### src/rtl/tlu_dut_handshake_pkg.sv
// Shared types for the TLU per-DUT-port trigger handshake engine:
// handshake mode encodings, FSM state encoding and a mode decode helper.
package tlu_dut_handshake_pkg;

  typedef enum logic [1:0] {
    MODE_NONE   = 2'd0,
    MODE_SIMPLE = 2'd1,
    MODE_DATA   = 2'd2,
    MODE_RSVD   = 2'd3
  } mode_t;

  typedef enum logic [2:0] {
    ST_IDLE         = 3'd0,
    ST_PULSE        = 3'd1,
    ST_WAIT_BUSY_HI = 3'd2,
    ST_SHIFT        = 3'd3,
    ST_WAIT_BUSY_LO = 3'd4
  } state_t;

  // The reserved encoding behaves exactly like the no-handshake mode.
  function automatic mode_t decode_mode(input logic [1:0] raw);
    mode_t m;
    case (raw)
      2'd1:    m = MODE_SIMPLE;
      2'd2:    m = MODE_DATA;
      default: m = MODE_NONE;
    endcase
    return m;
  endfunction

endpackage

### src/rtl/tlu_dut_handshake_input_sync.sv
// Two-flop synchroniser for an asynchronous DUT line, followed by a third
// flop used for rise/fall edge detection of the synchronised level.
module tlu_dut_handshake_input_sync (
  input  logic clk,
  input  logic rst_n,
  input  logic pin,
  output logic level,
  output logic rise,
  output logic fall
);

  logic meta_q;
  logic sync_q;
  logic prev_q;

  // Synchroniser chain plus one history flop for edge detection.
  always_ff @(posedge clk) begin
    if (!rst_n) begin
      meta_q <= 1'b0;
      sync_q <= 1'b0;
      prev_q <= 1'b0;
    end else begin
      meta_q <= pin;
      sync_q <= meta_q;
      prev_q <= sync_q;
    end
  end

  assign level = sync_q;
  assign rise  = sync_q & ~prev_q;
  assign fall  = ~sync_q & prev_q;

endmodule

### src/rtl/tlu_dut_handshake.sv
// Per-DUT-port trigger handshake engine: accepts a trigger request, runs the
// selected handshake on DUT_TRIGGER/DUT_BUSY/DUT_CLOCK, reports busy and
// timeouts, and generates an independent DUT_RESET pulse.
module tlu_dut_handshake
  import tlu_dut_handshake_pkg::*;
#(
  parameter int TRIG_NUM_BITS = 15,
  parameter int TIMEOUT_BITS  = 16,
  parameter int PULSE_CYCLES  = 4,
  parameter int RESET_CYCLES  = 8
) (
  input  logic                     CLK,
  input  logic                     RST_N,
  input  logic                     ENABLE,
  input  logic [1:0]               MODE,
  input  logic [TIMEOUT_BITS-1:0]  TIMEOUT,
  input  logic                     TRIG_REQ,
  input  logic [TRIG_NUM_BITS-1:0] TRIG_NUM,
  output logic                     TRIG_ACK,
  output logic                     PORT_BUSY,
  output logic                     TIMEOUT_ERR,
  input  logic                     RESET_REQ,
  output logic                     DUT_TRIGGER,
  output logic                     DUT_RESET,
  input  logic                     DUT_BUSY,
  input  logic                     DUT_CLOCK
);

  localparam int BIT_W = $clog2(TRIG_NUM_BITS + 1);
  localparam int RST_W = $clog2(RESET_CYCLES + 1);

  state_t                   state_q, state_nxt;
  mode_t                    mode_q;
  logic [TIMEOUT_BITS-1:0]  cnt_q;
  logic [TRIG_NUM_BITS-1:0] sr_q;
  logic [BIT_W-1:0]         bit_q;
  logic                     trig_q, trig_nxt;
  logic                     rreq_q;
  logic [RST_W-1:0]         rcnt_q;

  logic ack, tout_err, cnt_clr, shift_step, tout_hit;
  logic busy_s, busy_rise, busy_fall;
  logic clk_level, clk_rise, clk_fall;
  logic unused_sync;

  tlu_dut_handshake_input_sync u_busy_sync (
    .clk   (CLK),
    .rst_n (RST_N),
    .pin   (DUT_BUSY),
    .level (busy_s),
    .rise  (busy_rise),
    .fall  (busy_fall)
  );

  tlu_dut_handshake_input_sync u_clk_sync (
    .clk   (CLK),
    .rst_n (RST_N),
    .pin   (DUT_CLOCK),
    .level (clk_level),
    .rise  (clk_rise),
    .fall  (clk_fall)
  );

  // Busy is consumed as a level; the DUT clock only by its rising edge.
  assign unused_sync = busy_rise | busy_fall | clk_level | clk_fall;

  assign tout_hit = (TIMEOUT != '0) && (cnt_q >= TIMEOUT);

  // Handshake FSM state register.
  always_ff @(posedge CLK) begin
    if (!RST_N) state_q <= ST_IDLE;
    else        state_q <= state_nxt;
  end

  // Next-state, trigger line value and per-cycle strobes.
  always_comb begin
    state_nxt  = state_q;
    trig_nxt   = trig_q;
    ack        = 1'b0;
    tout_err   = 1'b0;
    cnt_clr    = 1'b0;
    shift_step = 1'b0;
    case (state_q)
      ST_IDLE: begin
        trig_nxt = 1'b0;
        if (ENABLE && TRIG_REQ) begin
          ack       = 1'b1;
          trig_nxt  = 1'b1;
          state_nxt = (decode_mode(MODE) == MODE_NONE) ? ST_PULSE : ST_WAIT_BUSY_HI;
        end
      end
      ST_PULSE: begin
        if (cnt_q == TIMEOUT_BITS'(PULSE_CYCLES - 1)) begin
          trig_nxt  = 1'b0;
          state_nxt = ST_IDLE;
        end
      end
      ST_WAIT_BUSY_HI: begin
        if (busy_s) begin
          trig_nxt  = 1'b0;
          state_nxt = (mode_q == MODE_DATA) ? ST_SHIFT : ST_WAIT_BUSY_LO;
        end else if (tout_hit) begin
          tout_err  = 1'b1;
          trig_nxt  = 1'b0;
          state_nxt = ST_IDLE;
        end
      end
      ST_SHIFT: begin
        if (clk_rise) begin
          cnt_clr = 1'b1;
          if (bit_q == BIT_W'(TRIG_NUM_BITS)) begin
            trig_nxt  = 1'b0;
            state_nxt = ST_WAIT_BUSY_LO;
          end else begin
            trig_nxt   = sr_q[0];
            shift_step = 1'b1;
          end
        end else if (tout_hit) begin
          tout_err  = 1'b1;
          trig_nxt  = 1'b0;
          state_nxt = ST_IDLE;
        end
      end
      ST_WAIT_BUSY_LO: begin
        trig_nxt = 1'b0;
        if (!busy_s) begin
          state_nxt = ST_IDLE;
        end else if (tout_hit) begin
          tout_err  = 1'b1;
          state_nxt = ST_IDLE;
        end
      end
      default: begin
        trig_nxt  = 1'b0;
        state_nxt = ST_IDLE;
      end
    endcase
    if (state_nxt != state_q) cnt_clr = 1'b1;
  end

  // Trigger line, saturating wait counter, latched mode and trigger-number shifter.
  always_ff @(posedge CLK) begin
    if (!RST_N) begin
      trig_q <= 1'b0;
      cnt_q  <= '0;
      mode_q <= MODE_NONE;
      sr_q   <= '0;
      bit_q  <= '0;
    end else begin
      trig_q <= trig_nxt;
      if (cnt_clr)          cnt_q <= '0;
      else if (cnt_q != '1) cnt_q <= cnt_q + TIMEOUT_BITS'(1);
      if (ack) begin
        mode_q <= decode_mode(MODE);
        sr_q   <= TRIG_NUM;
        bit_q  <= '0;
      end else if (shift_step) begin
        sr_q  <= sr_q >> 1;
        bit_q <= bit_q + BIT_W'(1);
      end
    end
  end

  // DUT reset pulse: each RESET_REQ rise (re)loads the down-counter.
  always_ff @(posedge CLK) begin
    if (!RST_N) begin
      rreq_q <= 1'b0;
      rcnt_q <= '0;
    end else begin
      rreq_q <= RESET_REQ;
      if (RESET_REQ && !rreq_q) rcnt_q <= RST_W'(RESET_CYCLES);
      else if (rcnt_q != '0)    rcnt_q <= rcnt_q - RST_W'(1);
    end
  end

  // Strobes are gated by reset so nothing is reported while RST_N is low.
  assign TRIG_ACK    = ack & RST_N;
  assign TIMEOUT_ERR = tout_err & RST_N;
  assign PORT_BUSY   = (state_q != ST_IDLE);
  assign DUT_TRIGGER = trig_q;
  assign DUT_RESET   = (rcnt_q != '0);

endmodule
### config.mk
export PLATFORM = ihp-sg13g2
export DESIGN_NAME = tlu_dut_handshake
export DESIGN_NICKNAME = d
export VERILOG_FILES = /design/src/rtl/tlu_dut_handshake_pkg.sv /design/src/rtl/tlu_dut_handshake_input_sync.sv /design/src/rtl/tlu_dut_handshake.sv
export SDC_FILE = /design/constraint.sdc
export NUM_CORES = 1
export LEC_CHECK = 0
export ABC_CLOCK_PERIOD_IN_PS = 1700
export BUFFER_PORTS_ARGS = -buffer_cell sg13g2_buf_4
export CAP_MARGIN = 10
export CORE_MARGIN = 20
export CORE_UTILIZATION = 57
export CTS_CLUSTER_DIAMETER = 200
export DETAILED_ROUTE_END_ITERATION = 10
export PLACE_DENSITY = 0.85
export SYNTH_ARGS = -nofsm -noshare
export SYNTH_HDL_FRONTEND = slang
export SYNTH_SLANG_ARGS = --single-unit
### constraint.sdc
create_clock -name CLK -period 1.7 [get_ports CLK]
set_input_delay 0.255 -clock CLK [delete_from_list [all_inputs] [get_ports CLK]]
set_output_delay 0.255 -clock CLK [all_outputs]
set_load 0.01 [all_outputs]
======== Word level (Yosys, flattened, before mapping) ========
Cells that the tools add are included.
word-level totals
  register bits after elaboration ......... 51
  output and inout port bits .............. 5
  logic and storage cells ................. 85
  input port bits ......................... 40
operators by class
  muxes and demuxes ....................... 36
  bitwise logic cells ..................... 5
  eq/ne operators ......................... 12
  order comparisons ....................... 1
  $add $sub $neg .......................... 3
  reduce and logical (&&, ||, !) cells .... 14
operators by type and width
  kind                                                  number
  2-to-1 mux 15 bit                                     2
  2-to-1 mux 3 bit                                      8
  2-to-1 mux 1 bit                                      17
  adder 16 x 1 -> 16 bit, second input constant         1
  equality test 16 x 2 -> 1 bit, second input constant  1
  >= comparator 16 bit                                  1
  inequality test 16 bit, second input constant         1
  nonzero test 16 bit                                   1
  one-hot mux 3 bit (5 select lines)                    1
  2-to-1 mux 4 bit                                      2
  equality test 3 x 2 -> 1 bit, second input constant   2
  2-to-1 mux 2 bit                                      3
  OR reduction 2 bit                                    3
  adder 4 x 1 -> 4 bit, second input constant           1
  equality test 2 bit, second input constant            2
  equality test 4 bit, second input constant            1
  one-hot mux 1 bit (4 select lines)                    1
  one-hot mux 2 bit (2 select lines)                    1
  nonzero test 2 bit                                    2
  nonzero test 4 bit                                    1
  subtractor 4 x 1 -> 4 bit, second input constant      1
  bitwise AND 1 bit                                     3
  equality test 3 x 1 -> 1 bit, second input constant   1
  equality test 3 bit, second input constant            1
  10 further kinds                                      13

======== Depth between registers and ports, before layout ========
Gate-level depths: netlist of the first run.
  depth in word-level cells ............... 11
  mapped depth ............................ 11
  gate-level depth less buffers ........... 7

======== By module ========
A second synthesis of the first run with hierarchy kept.
second synthesis, totals
  cell total of the unflattened synthesis .. 381
  area total of the unflattened synthesis .. 5555.5 µm²
by module, submodules not included
  module                        times used  sequential area each (µm²)  area an instance (µm²)  cells an instance
  tlu_dut_handshake             1           2253.5                      5141.8                  363
  tlu_dut_handshake_input_sync  2           147.0                       206.8                   9

======== Worst setup path before layout of the first run ========
No wires, ideal clock.
  path kind ............................... flip-flop to flip-flop
  start ................................... reg cnt_q[4]
  end ..................................... reg cnt_q[5]
  data arrival time ....................... 1.198 ns
  setup time .............................. 0.122 ns
  clock period less this slack ............ 1.320 ns
  path buffers ............................ 3
  slack ................................... 0.380 ns
  stages on the path, launching flop included .. 11
  required time ........................... 1.578 ns
  cell sequence ........................... dfrbpq_1 -> buf_8 -> or4_1 -> or4_1 -> o21ai_1 -> and3_1 -> buf_2 -> buf_8 -> nor3_1 -> nand3_1 -> o21ai_1
between the ends
  cells in the longest elaborated chain, start to end .. 8
  elaborated cells between the ends (all ways) .. 14
  classes of those cells .................. 1 x add/sub; 1 x order compare; 3 x eq/ne; 7 x mux; 2 x reduce/logical
RTL lines
  what                                        RTL line                                                                      text
  start: declaration                          tlu_dut_handshake.sv:34                                                       logic [TIMEOUT_BITS-1:0] cnt_q;
  start signal: assignment                    tlu_dut_handshake.sv:152                                                      else if (cnt_q != '1) cnt_q <= cnt_q + TIMEOUT_BITS'(1);
  >= comparator 16 bit                        tlu_dut_handshake.sv:67                                                       assign tout_hit = (TIMEOUT != '0) && (cnt_q >= TIMEOUT);
  logical AND 1 bit                           tlu_dut_handshake.sv:67
  2-to-1 mux 3 bit                            tlu_dut_handshake.sv:102, tlu_dut_handshake.sv:118, tlu_dut_handshake.sv:128
  2-to-1 mux 3 bit, on equally long branches  tlu_dut_handshake.sv:126, tlu_dut_handshake.sv:99, tlu_dut_handshake.sv:109
  one-hot mux 3 bit (5 select lines)          tlu_dut_handshake.sv:83                                                       case (state_q)
  inequality test 3 bit                       tlu_dut_handshake.sv:138                                                      if (state_nxt != state_q) cnt_clr = 1'b1;
  2-to-1 mux 1 bit                            tlu_dut_handshake.sv:138
  OR reduction 2 bit (no source line)         --
Several ways; a longest one is shown, not always the timed one.
A chain may end at the register's enable or synchronous reset.

======== Worst setup path in the final report of the first run ========
  start ................................... reg cnt_q[12]
  end ..................................... out TIMEOUT_ERR
between the ends
  cells in the longest elaborated chain, start to end .. 6
  elaborated cells between the ends (all ways) .. 8
  classes of those cells .................. 1 x order compare; 5 x mux; 1 x bitwise; 1 x reduce/logical
RTL lines
  what                                        RTL line                                                                      text
  >= comparator 16 bit (*)                    tlu_dut_handshake.sv:67
  logical AND 1 bit (*)                       tlu_dut_handshake.sv:67
  2-to-1 mux 1 bit (*)                        tlu_dut_handshake.sv:102, tlu_dut_handshake.sv:118, tlu_dut_handshake.sv:128
  2-to-1 mux 1 bit, on equally long branches  tlu_dut_handshake.sv:126, tlu_dut_handshake.sv:99, tlu_dut_handshake.sv:109
  one-hot mux 1 bit (3 select lines) (*)      tlu_dut_handshake.sv:83
  bitwise AND 1 bit (*)                       tlu_dut_handshake.sv:178                                                      assign TIMEOUT_ERR = tout_err & RST_N;
  end: declaration                            tlu_dut_handshake.sv:21                                                       output logic TIMEOUT_ERR,
Every way passes the cells marked *; elsewhere a longest branch is shown, timed or not.

==> results of run 1 <==
## Yosys cell counts, drive strengths merged, types with 5 or more instances
master	number	area share, %
nand2b	17	2.4
xnor2	14	3.1
buf	36	8.8
or3	15	2.9
nand4	10	1.7
nor2	14	1.6
nor4	13	2.5
mux2	5	1.4
nor2b	18	2.5
nand3	30	4.2
and2	37	5.1
a21oi	23	3.2
inv	16	1.3
o21ai	49	6.8
nor3	29	4.9
dfrbpq	51	38
nand2	33	3.7
xor2	5	1.1
## how the worst min path moves through the flow
stage / start / to / slack (ps) / cells past startpoint
after floorplan: u_busy_sync.meta_q / u_busy_sync.level / 250 / 1
after global placement: u_clk_sync.meta_q / u_clk_sync.level / 250 / 1
after detailed placement: u_clk_sync.meta_q / u_clk_sync.level / 250 / 1
after CTS: DUT_BUSY / u_busy_sync.meta_q / 160 / 2
after global routing: DUT_BUSY / u_busy_sync.meta_q / 140 / 2
final: DUT_BUSY / u_busy_sync.meta_q / 180 / 2
## sequential cells by signal, summed over array words and instances (netlist names)
name / flops
u_clk_sync.prev_q: 1
bit_q: 4
u_clk_sync.level: 1
state_q: 3
sr_q: 15
mode_q: 2
rreq_q: 1
u_busy_sync.meta_q: 1
rcnt_q: 4
cnt_q: 16
u_clk_sync.meta_q: 1
u_busy_sync.level: 1
DUT_TRIGGER: 1
## final cells by class
type,count,share of cell area [%]
clock inverter,5,0.363
sequential,51,33.5
tie,51,4.94
timing repair buffer,86,13.1
inverter,16,1.16
clock buffer,9,1.74
multi-input combinational,334,45.2
## repair_timing
action | 4_1_cts | 5_1_grt
endpoints found under the hold margin | 0 | 0
setup buffers | 0 | 2
gates resized for setup | 1 | 8
endpoints found under the setup margin | 1 | 14
pin swaps | 0 | 2
## worst register-to-register path, stage delays in order (launching register included)
cell,delay [ps]
dfrbpq_1,230
or4_1,220
or4_1,200
o21ai_1,190
and3_2,260
buf_1,160
nor3_1,80
nand3_1,50
o21ai_1,40
## metrics by stage
| stage | cell area, um2 | std cells | power [uW] |
|---|---|---|---|
| after global placement | 7290 | 536 | 1960 |
| after CTS | 7460 | 550 | 2430 |
| after floorplan | 6890 | 488 | 1870 |
| after global routing | 7490 | 552 | 2510 |
| final | 7490 | 552 | 2420 |
| after detailed placement | 7290 | 536 | 1970 |
## layer usage
metal   vias to the layer above  part of all wire [%]  global-route usage [%]
Metal1                     1725                     -                       -
Metal2                     1429                    53                    20.2
Metal3                      121                    42                    11.1
Metal4                        0                   5.5                  0.0856
Metal5                        -                     0                       0
## report_power, final
group          internal [uW]  total [uW]  switching [uW]
registers               1670        1690            21.5
logic                    128         258             130
clock network            204         465             261
total                   2000        2420             412
## kinds of logic after synthesis
logic type	after synthesis	synth area share (%)
flip-flops	51	38.3
AO/OA/AOI/OAI	79	11.3
XOR/XNOR	19	4.22
multiplexers	5	1.39
buffers and inverters	52	10.1
other	1	0.111
AND/OR/NAND/NOR	231	34.6
==> results.yml, run 1 <==
critical_path:
  crit_chain: "xor2_1, nor4_2, nand3b_1, nor3_2, nand3_1, a21oi_1, buf_4"
  cp_data_arrival_time_ps: 1330
  cp_slowest_cell: "dfrbpq_1"
  max_stage_delay_ps: 230
  critical_path.reg2reg.endpoint: "cnt_q[15]"
  critPathLaunch: "cnt_q[12]"
  nature_of_the_critical_path_startpoint: "flop"
  destination_of_the_critical_timing_path: "TIMEOUT_ERR"
  path_type_of_the_worst_setup_path: "flop to output pin"
  timing.critical_path.depth: 7
  cp-end-kind: "output pin"
  worst-path-buf-inv: 1
  cp_max_fo: 4
  r2r_cells: 8
  cp_top_family: "simple AND/OR/NAND/NOR gates"
  required_ps: 1440
  rrSetupSlack_ps: 140
  critical_path.reg2reg.startpoint: "cnt_q[4]"
die:
  initial_utilization_pct: 60.1
  die_area_um2: 21600
  core-area_um2: 10900
  die_h_um: 147
  io-pin-count: 45
  die_w_um: 147
  well_tap_count: 0
  num_rows: 27
timing:
  maxSlewHeadroom_pct: 87.5
  finalHoldWorstSlack_ps: 177
  final.min_clock_period_ps: 1590
  total_negative_slack_ps: 0
  clock.fmax_ghz: 0.630
  finalClockSkew_ps: 5.84
  setup_repair_after_global_routing_missed_its_margin: "no"
  max_slew_violation_count: 0
  final.setup.worst_slack_ps: 112
  timing_hold_violations_final: 0
  fanout_violations: 0
  tightest_pin_transition_ps: 314
  period_share_pct: 93.4
  finalSetupViolations: 0
global_routing:
  grt_overflow: 0
  grt_antenna_before_repair: 0
  first_global_vias: 3221
  grt_start_max_net_pins: 9
  grt_first_pass_wirelength_mm: 19.1
  grt_usage_pct: 7.55
cts:
  cts_tree: "done"
  ctsHoldBuffers: 0
  ctsLongestPathBuffers: 2
  tritoncts_num_sinks: 51
  clock_transition_at_the_registers_of_the_reported_paths_ps: 50
  ctsHtreeMaxLevel: 3
  clk_latency_ps: 230
  cts_made_buffers: 9
  cts-root-buf: "buf_4"
synthesis:
  synthesis.area_um2: 6530
  yosys_register_bits: 51
  post_synth_inst_count: 438
  yosysWarningCount: 1
  synth.avg_cell_area_um2: 14.9
  synth_ff_type: "dfrbpq_1"
  synth_seq_area_share_pct: 38.3
  yosysUniqueCellTypes: 35
placement:
  port_buffers: 44
  detailed_place_hpwl_mm: 9.56
  gp_routability_congestion: 0.526
  worst_case_setup_slack_after_placement_ps: 84.0
finish:
  final.fill_count: 531
  insertedDiodeCount: 0
  multi_input_comb_area_um2: 3390
  nets: 589
  layout.area.seq_um2: 2510
  fraction_of_layout_instances_using_a_drive_strength_above_1_pct: 14.7
  layout.cells.most_common_list: "53 x buf_4, 51 x tiehi, 49 x o21ai_1"
  layout_overhead_on_the_synthesized_area_pct: 14.7
  final_util_pct: 68.9
  mostFrequentLayoutCell: "buf_4"
routing:
  wirelength_mm: 11.8
  dr.first_iter.drc_count: 264
  route.detailed.wl_per_inst_um: 21.3
  route.antenna.remaining_nets: 0
  via_count: 3275
  routed_via_density: 5.93
  remaining_drc_errors: 0
  first_pass_iters: 4
  dr_wl_metal3_mm: 4.93
  route.metal4.wl_um: 650
  drt-metal2-wl_mm: 6.19
min_path:
  worst_hold_class: "primary input to flop"
outcome:
  run_status: "completed"
pwr:
  worst_ir_drop_vdd_v: 0.00655
  cellPowerDensity_nw_per_um2: 323
  power.leakage_uw: 0.252
run:
  maxCapViolations: 0
(Power assumes the default switching activity.)
==> inputs of run 2 (changes only) <==
--- a/config.mk
+++ b/config.mk
@@ -9,10 +9,10 @@
 export BUFFER_PORTS_ARGS = -buffer_cell sg13g2_buf_4
 export CAP_MARGIN = 10
 export CORE_MARGIN = 20
-export CORE_UTILIZATION = 57
+export CORE_UTILIZATION = 60
 export CTS_CLUSTER_DIAMETER = 200
 export DETAILED_ROUTE_END_ITERATION = 10
-export PLACE_DENSITY = 0.85
+export PLACE_DENSITY = 0.89
 export SYNTH_ARGS = -nofsm -noshare
 export SYNTH_HDL_FRONTEND = slang
 export SYNTH_SLANG_ARGS = --single-unit
==> run 2 against run 1 <==
Against the previous run: hold slack worse by 15 ps; sequential power about the same; via count rose by 0.46%; design area shrank 0.56%; global-route usage up 0.15 points; clock skew is 1.3 ps higher; clock power about the same; critical path type unchanged.
==> results.yml, run 2 (synthesis gave the netlist of run 1 again) <==
placement:
  detailed_place_hpwl_mm: 9.62
  gp_routability_congestion: 0.539
  port_buffers: 44
  post-place-cells: 529
finish:
  layout_overhead_on_the_synthesized_area_pct: 14.1
  fraction_of_layout_instances_using_a_drive_strength_above_1_pct: 15.4
  mostFrequentLayoutCell: "buf_4"
  layout.cells.most_common_list: "53 x buf_4, 51 x tiehi, 49 x o21ai_1"
  nets: 584
  insertedDiodeCount: 0
  layout_top_registers: "cnt_q: 16 flops, sr_q: 15 flops"
  stdcell_count: 547
  largest_register_ff_count: 16
  top_register: "cnt_q"
cts:
  cts-root-buf: "buf_4"
  ctsLongestPathBuffers: 2
  clk_latency_ps: 240
  ctsHtreeMaxLevel: 3
  cts_made_buffers: 9
  clock_transition_at_the_registers_of_the_reported_paths_ps: 50
  ctsHoldBuffers: 0
  tritoncts_num_sinks: 51
  cts_tree: "done"
timing:
  finalClockSkew_ps: 7.13
  max_slew_violation_count: 0
  final.min_clock_period_ps: 1650
  timing_hold_violations_final: 0
  period_share_pct: 97.1
  clock.fmax_ghz: 0.606
  tightest_pin_transition_ps: 297
  finalSetupViolations: 0
  maxSlewHeadroom_pct: 88.2
  fanout_violations: 0
global_routing:
  first_global_vias: 3070
  grt_antenna_before_repair: 0
  grt_first_pass_wirelength_mm: 18.7
  grt_usage_pct: 7.70
  grt_overflow: 0
  grt_start_max_net_pins: 9
routing:
  routed_via_density: 6.01
  dr.first_iter.drc_count: 238
  remaining_drc_errors: 0
  via_count: 3290
  route.antenna.remaining_nets: 0
  route.detailed.wl_per_inst_um: 22.1
  first_pass_iters: 5
  wirelength_mm: 12.1
critical_path:
  critical_path.reg2reg.endpoint: "cnt_q[15]"
  cp_max_fo: 7
  worst-path-buf-inv: 1
  crit_chain: "xor2_1, nor4_2, nand3b_1, nor3_1, nand3_1, a21oi_1, buf_4"
  cp_slowest_cell: "dfrbpq_2"
  r2r_cells: 8
  cp-end-kind: "output pin"
  path_type_of_the_worst_setup_path: "flop to output pin"
  critical_path.reg2reg.startpoint: "cnt_q[4]"
  critPathLaunch: "cnt_q[13]"
  required_ps: 1440
  cp_data_arrival_time_ps: 1400
  max_stage_delay_ps: 220
  timing.critical_path.depth: 7
  nature_of_the_critical_path_startpoint: "flop"
  destination_of_the_critical_timing_path: "TIMEOUT_ERR"
  cp_top_family: "simple AND/OR/NAND/NOR gates"
  rrSetupSlack_ps: 90
die:
  well_tap_count: 0
  io-pin-count: 45
  initial_utilization_pct: 63.8
  num_rows: 26
  core-area_um2: 10200
  die_w_um: 144
  die_h_um: 144
  die_area_um2: 20800
run:
  maxCapViolations: 0
pwr:
  p_clk_share_pct: 19.3
  sw_frac_of_total_pct: 17.2
  p_total_uw: 2420
  sequentialPowerShare_pct: 70.0
  cellPowerDensity_nw_per_um2: 325
  internal_power_uw: 2000
  worst_ir_drop_vdd_v: 0.00633
  switchingPower_uw: 417
  power.leakage_uw: 0.211
  combPwrFrac_pct: 10.7
outcome:
  run_status: "completed"
min_path:
  worst_hold_class: "primary input to flop"
==> run 2: cell count changes in the layout (fill, tap and decap cells not counted), moves of 3 or more <==
cell and delta:
dfrbpq_1 -3, dfrbpq_2 +3, buf_1 -7, buf_2 +3
==> run 2: how the worst min path moves through the flow <==
| stage | depth (start not counted) | slack [ps] | to | startpoint |
|---|---|---|---|---|
| 2_1_floorplan | 1 | 250 | u_busy_sync.level | u_busy_sync.meta_q |
| 3_3_place_gp | 1 | 250 | u_clk_sync.level | u_clk_sync.meta_q |
| 3_5_place_dp | 1 | 260 | u_clk_sync.level | u_clk_sync.meta_q |
| 4_1_cts | 2 | 150 | u_busy_sync.meta_q | DUT_BUSY |
| 5_1_grt | 2 | 130 | u_busy_sync.meta_q | DUT_BUSY |
| 6_report | 2 | 160 | u_busy_sync.meta_q | DUT_BUSY |
==> run 2: what timing repair did <==
item                                    4_1_cts  5_1_grt
pin swaps                                     0        4
resized for setup                             1       11
endpoints found under the setup margin        1       16
setup buffers                                 0        4
==> run 2: metal layers <==
| metal | vias to the layer above | global-route usage, % | part of all wire [%] | routed length [um] |
|---|---|---|---|---|
| Metal5 | - | 0 | 0 | 0 |
| Metal3 | 149 | 11.5 | 42 | 5060 |
| Metal4 | 0 | 0.132 | 6.6 | 800 |
| Metal1 | 1717 | - | - | - |
| Metal2 | 1424 | 20.3 | 52 | 6230 |
==> run 2: final cells by class <==
type / count / area (um2)
multi-input cells: 334 / 3390
flip-flops and latches: 51 / 2510
inverters: 16 / 87.1
clock buffers: 9 / 131
repair buffers: 81 / 934
clock inverters: 5 / 27.2
tie cells: 51 / 370
fillers: 496 / 2790
==> run 2: power groups by stage <==
stage          clock, uW  combinational [uW]  sequential, uW
4_1_cts              476                 255            1690
6_report             467                 259            1700
5_1_grt              522                 284            1700
2_1_floorplan          0                 165            1710
3_5_place_dp           0                 253            1720
3_3_place_gp           0                 243            1720
==> run 2: through the flow <==
stage / area, um2 / setup TNS, ps / utilization, % / hold slack [ps] / setup slack (ps)
floorplan: 6890 / 0 / - / 249 / 380
global placement: 7220 / 0 / 70.6 / 253 / 175
detailed placement: 7220 / 0 / 70.6 / 255 / 98.7
CTS: 7390 / 0 / 72.2 / 152 / 26.8
global route: 7450 / -156 / 72.8 / 131 / -51.6
finish: 7450 / 0 / 72.8 / 161 / 49.1
==> run 2: worst reg2reg max path, stage by stage (launching register included) <==
cell	delay, ps
dfrbpq_1	240
or4_1	210
or4_1	220
o21ai_1	190
and3_1	260
buf_2	180
nor3_1	70
nand3_1	60
o21ai_1	60
==> inputs of run 3 (changes only) <==
--- a/config.mk
+++ b/config.mk
@@ -5,14 +5,14 @@
 export SDC_FILE = /design/constraint.sdc
 export NUM_CORES = 1
 export LEC_CHECK = 0
-export ABC_CLOCK_PERIOD_IN_PS = 1700
+export ABC_CLOCK_PERIOD_IN_PS = 1950
 export BUFFER_PORTS_ARGS = -buffer_cell sg13g2_buf_4
 export CAP_MARGIN = 10
 export CORE_MARGIN = 20
-export CORE_UTILIZATION = 60
+export CORE_UTILIZATION = 64
 export CTS_CLUSTER_DIAMETER = 200
 export DETAILED_ROUTE_END_ITERATION = 10
-export PLACE_DENSITY = 0.89
+export PLACE_DENSITY = 0.94
 export SYNTH_ARGS = -nofsm -noshare
 export SYNTH_HDL_FRONTEND = slang
 export SYNTH_SLANG_ARGS = --single-unit
==> constraint.sdc (replaced) <==
create_clock -name CLK -period 1.95 [get_ports CLK]
set_input_delay 0.2925 -clock CLK [delete_from_list [all_inputs] [get_ports CLK]]
set_output_delay 0.2925 -clock CLK [all_outputs]
set_load 0.01 [all_outputs]
==> run 3 against run 2 <==
Against the previous run: sequential power shrank 13%; design area fell by 0.83%; register-to-register slack improved by 120 ps; combinational power decreased by 13%; clock-buffer cell count unchanged; critical path type unchanged; critical endpoint unchanged; largest cell class unchanged; largest power group unchanged.
==> results.yml, run 3 (synthesis gave the netlist of run 1 again) <==
timing:
  final.setup.worst_slack_ps: 155
  fanout_violations: 0
  maxSlewHeadroom_pct: 86.8
  finalSetupViolations: 0
  total_negative_slack_ps: 0
  final.min_clock_period_ps: 1790
  max_slew_violation_count: 0
  period_share_pct: 92.0
  tightest_pin_transition_ps: 331
  timing_hold_violations_final: 0
  finalClockSkew_ps: 3.60
  clock.fmax_ghz: 0.557
  setup_repair_after_global_routing_missed_its_margin: "no"
die:
  num_rows: 26
  well_tap_count: 0
  die_area_um2: 19900
  die_h_um: 141
  io-pin-count: 45
  die_w_um: 141
  initial_utilization_pct: 65.9
  core-area_um2: 9910
routing:
  dr.first_iter.drc_count: 220
  dr_wl_metal3_mm: 4.67
  first_pass_iters: 4
  wirelength_mm: 12.3
  route.detailed.wl_per_inst_um: 22.6
  drt-metal2-wl_mm: 6.76
  via_count: 3335
  routed_via_density: 6.12
  remaining_drc_errors: 0
  route.antenna.remaining_nets: 0
  route.metal4.wl_um: 892
placement:
  gp_routability_congestion: 0.518
  detailed_place_hpwl_mm: 9.97
  worst_case_setup_slack_after_placement_ps: 142
  port_buffers: 44
cts:
  cts_made_buffers: 9
  cts-root-buf: "buf_4"
  clk_latency_ps: 230
  cts_tree: "done"
  ctsHoldBuffers: 0
  ctsLongestPathBuffers: 2
  clock_transition_at_the_registers_of_the_reported_paths_ps: 50
  ctsHtreeMaxLevel: 3
  tritoncts_num_sinks: 51
critical_path:
  cp-end-kind: "output pin"
  worst-path-buf-inv: 1
  cp_top_family: "simple AND/OR/NAND/NOR gates"
  path_type_of_the_worst_setup_path: "flop to output pin"
  required_ps: 1660
  max_stage_delay_ps: 300
  nature_of_the_critical_path_startpoint: "flop"
  crit_chain: "xor2_1, nor4_2, nand3b_1, nor3_1, nand3_1, a21oi_1, buf_4"
  cp_data_arrival_time_ps: 1500
  cp_max_fo: 8
  cp_slowest_cell: "dfrbpq_1"
finish:
  fraction_of_layout_instances_using_a_drive_strength_above_1_pct: 13.0
  layout_overhead_on_the_synthesized_area_pct: 13.1
  mostFrequentLayoutCell: "buf_4"
  layout.cells.most_common_list: "53 x buf_4, 51 x dfrbpq_1, 51 x tiehi"
  multi_input_comb_area_um2: 3380
  layout_top_registers: "cnt_q: 16 flops, sr_q: 15 flops"
  final.fill_count: 473
  top_register: "cnt_q"
  layout.area.seq_um2: 2500
  nets: 582
  insertedDiodeCount: 0
  largest_register_ff_count: 16
pwr:
  power.leakage_uw: 0.193
  cellPowerDensity_nw_per_um2: 286
  worst_ir_drop_vdd_v: 0.00275
min_path:
  worst_hold_class: "primary input to flop"
outcome:
  run_status: "completed"
global_routing:
  grt_start_max_net_pins: 9
  grt_first_pass_wirelength_mm: 19.6
  grt_antenna_before_repair: 0
  groute.layer.metal4.usage_pct: 0.739
  first_global_vias: 3207
  grt_util_metal2_pct: 24.2
  metal3_usage_grt_pct: 11.1
  grt_usage_pct: 8.55
  grt_most_used_layer: "Metal2"
  grt_overflow: 0
run:
  maxCapViolations: 0
[run 3: per-layer routing]
layer   vias up  share of wire, %
Metal1     1716                 -
Metal2     1457                55
Metal3      162                38
Metal4        0               7.2
Metal5        -                 0
[run 3: power breakdown]
group / internal, uW / switching (uW) / total [uW]
clock: 178 / 234 / 412
sequential: 1460 / 19.3 / 1480
combinational: 108 / 117 / 225
total: 1740 / 371 / 2110
[run 3: final cells by class]
class                   instances  area share (%)
flip-flops and latches         51            33.8
repair buffers                 79            12.2
tie cells                      51            5.01
inverters                      16            1.18
clock inverters                 5           0.368
multi-input cells             334            45.7
clock buffers                   9            1.77
[run 3: final timing paths]
check	slack, ps	cells past startpoint	start	end
hold / removal	210	2	DUT_CLOCK	u_clk_sync.meta_q
setup reg to reg	210	9	bit_q[2]	cnt_q[12]
setup / recovery	160	7	cnt_q[14]	TIMEOUT_ERR
hold reg to reg	270	1	u_busy_sync.meta_q	u_busy_sync.level
[run 3: timing repair]
item / 4_1_cts / 5_1_grt
endpoints found under the setup margin: 0 / 2
setup buffers: 0 / 2
gates resized for setup: 0 / 1
[run 3: metrics by stage]
stage                     power (uW)  hold slack, ps  cells  area (um2)  util, %
final                           2110             211    545        7390     74.6
after detailed placement        1720             254    529        7210     72.7
after global routing            2190             179    545        7390     74.6
after global placement          1700             251    528        7200     72.7
after floorplan                 1630             249    488        6890        -
after CTS                       2120             197    543        7360     74.3
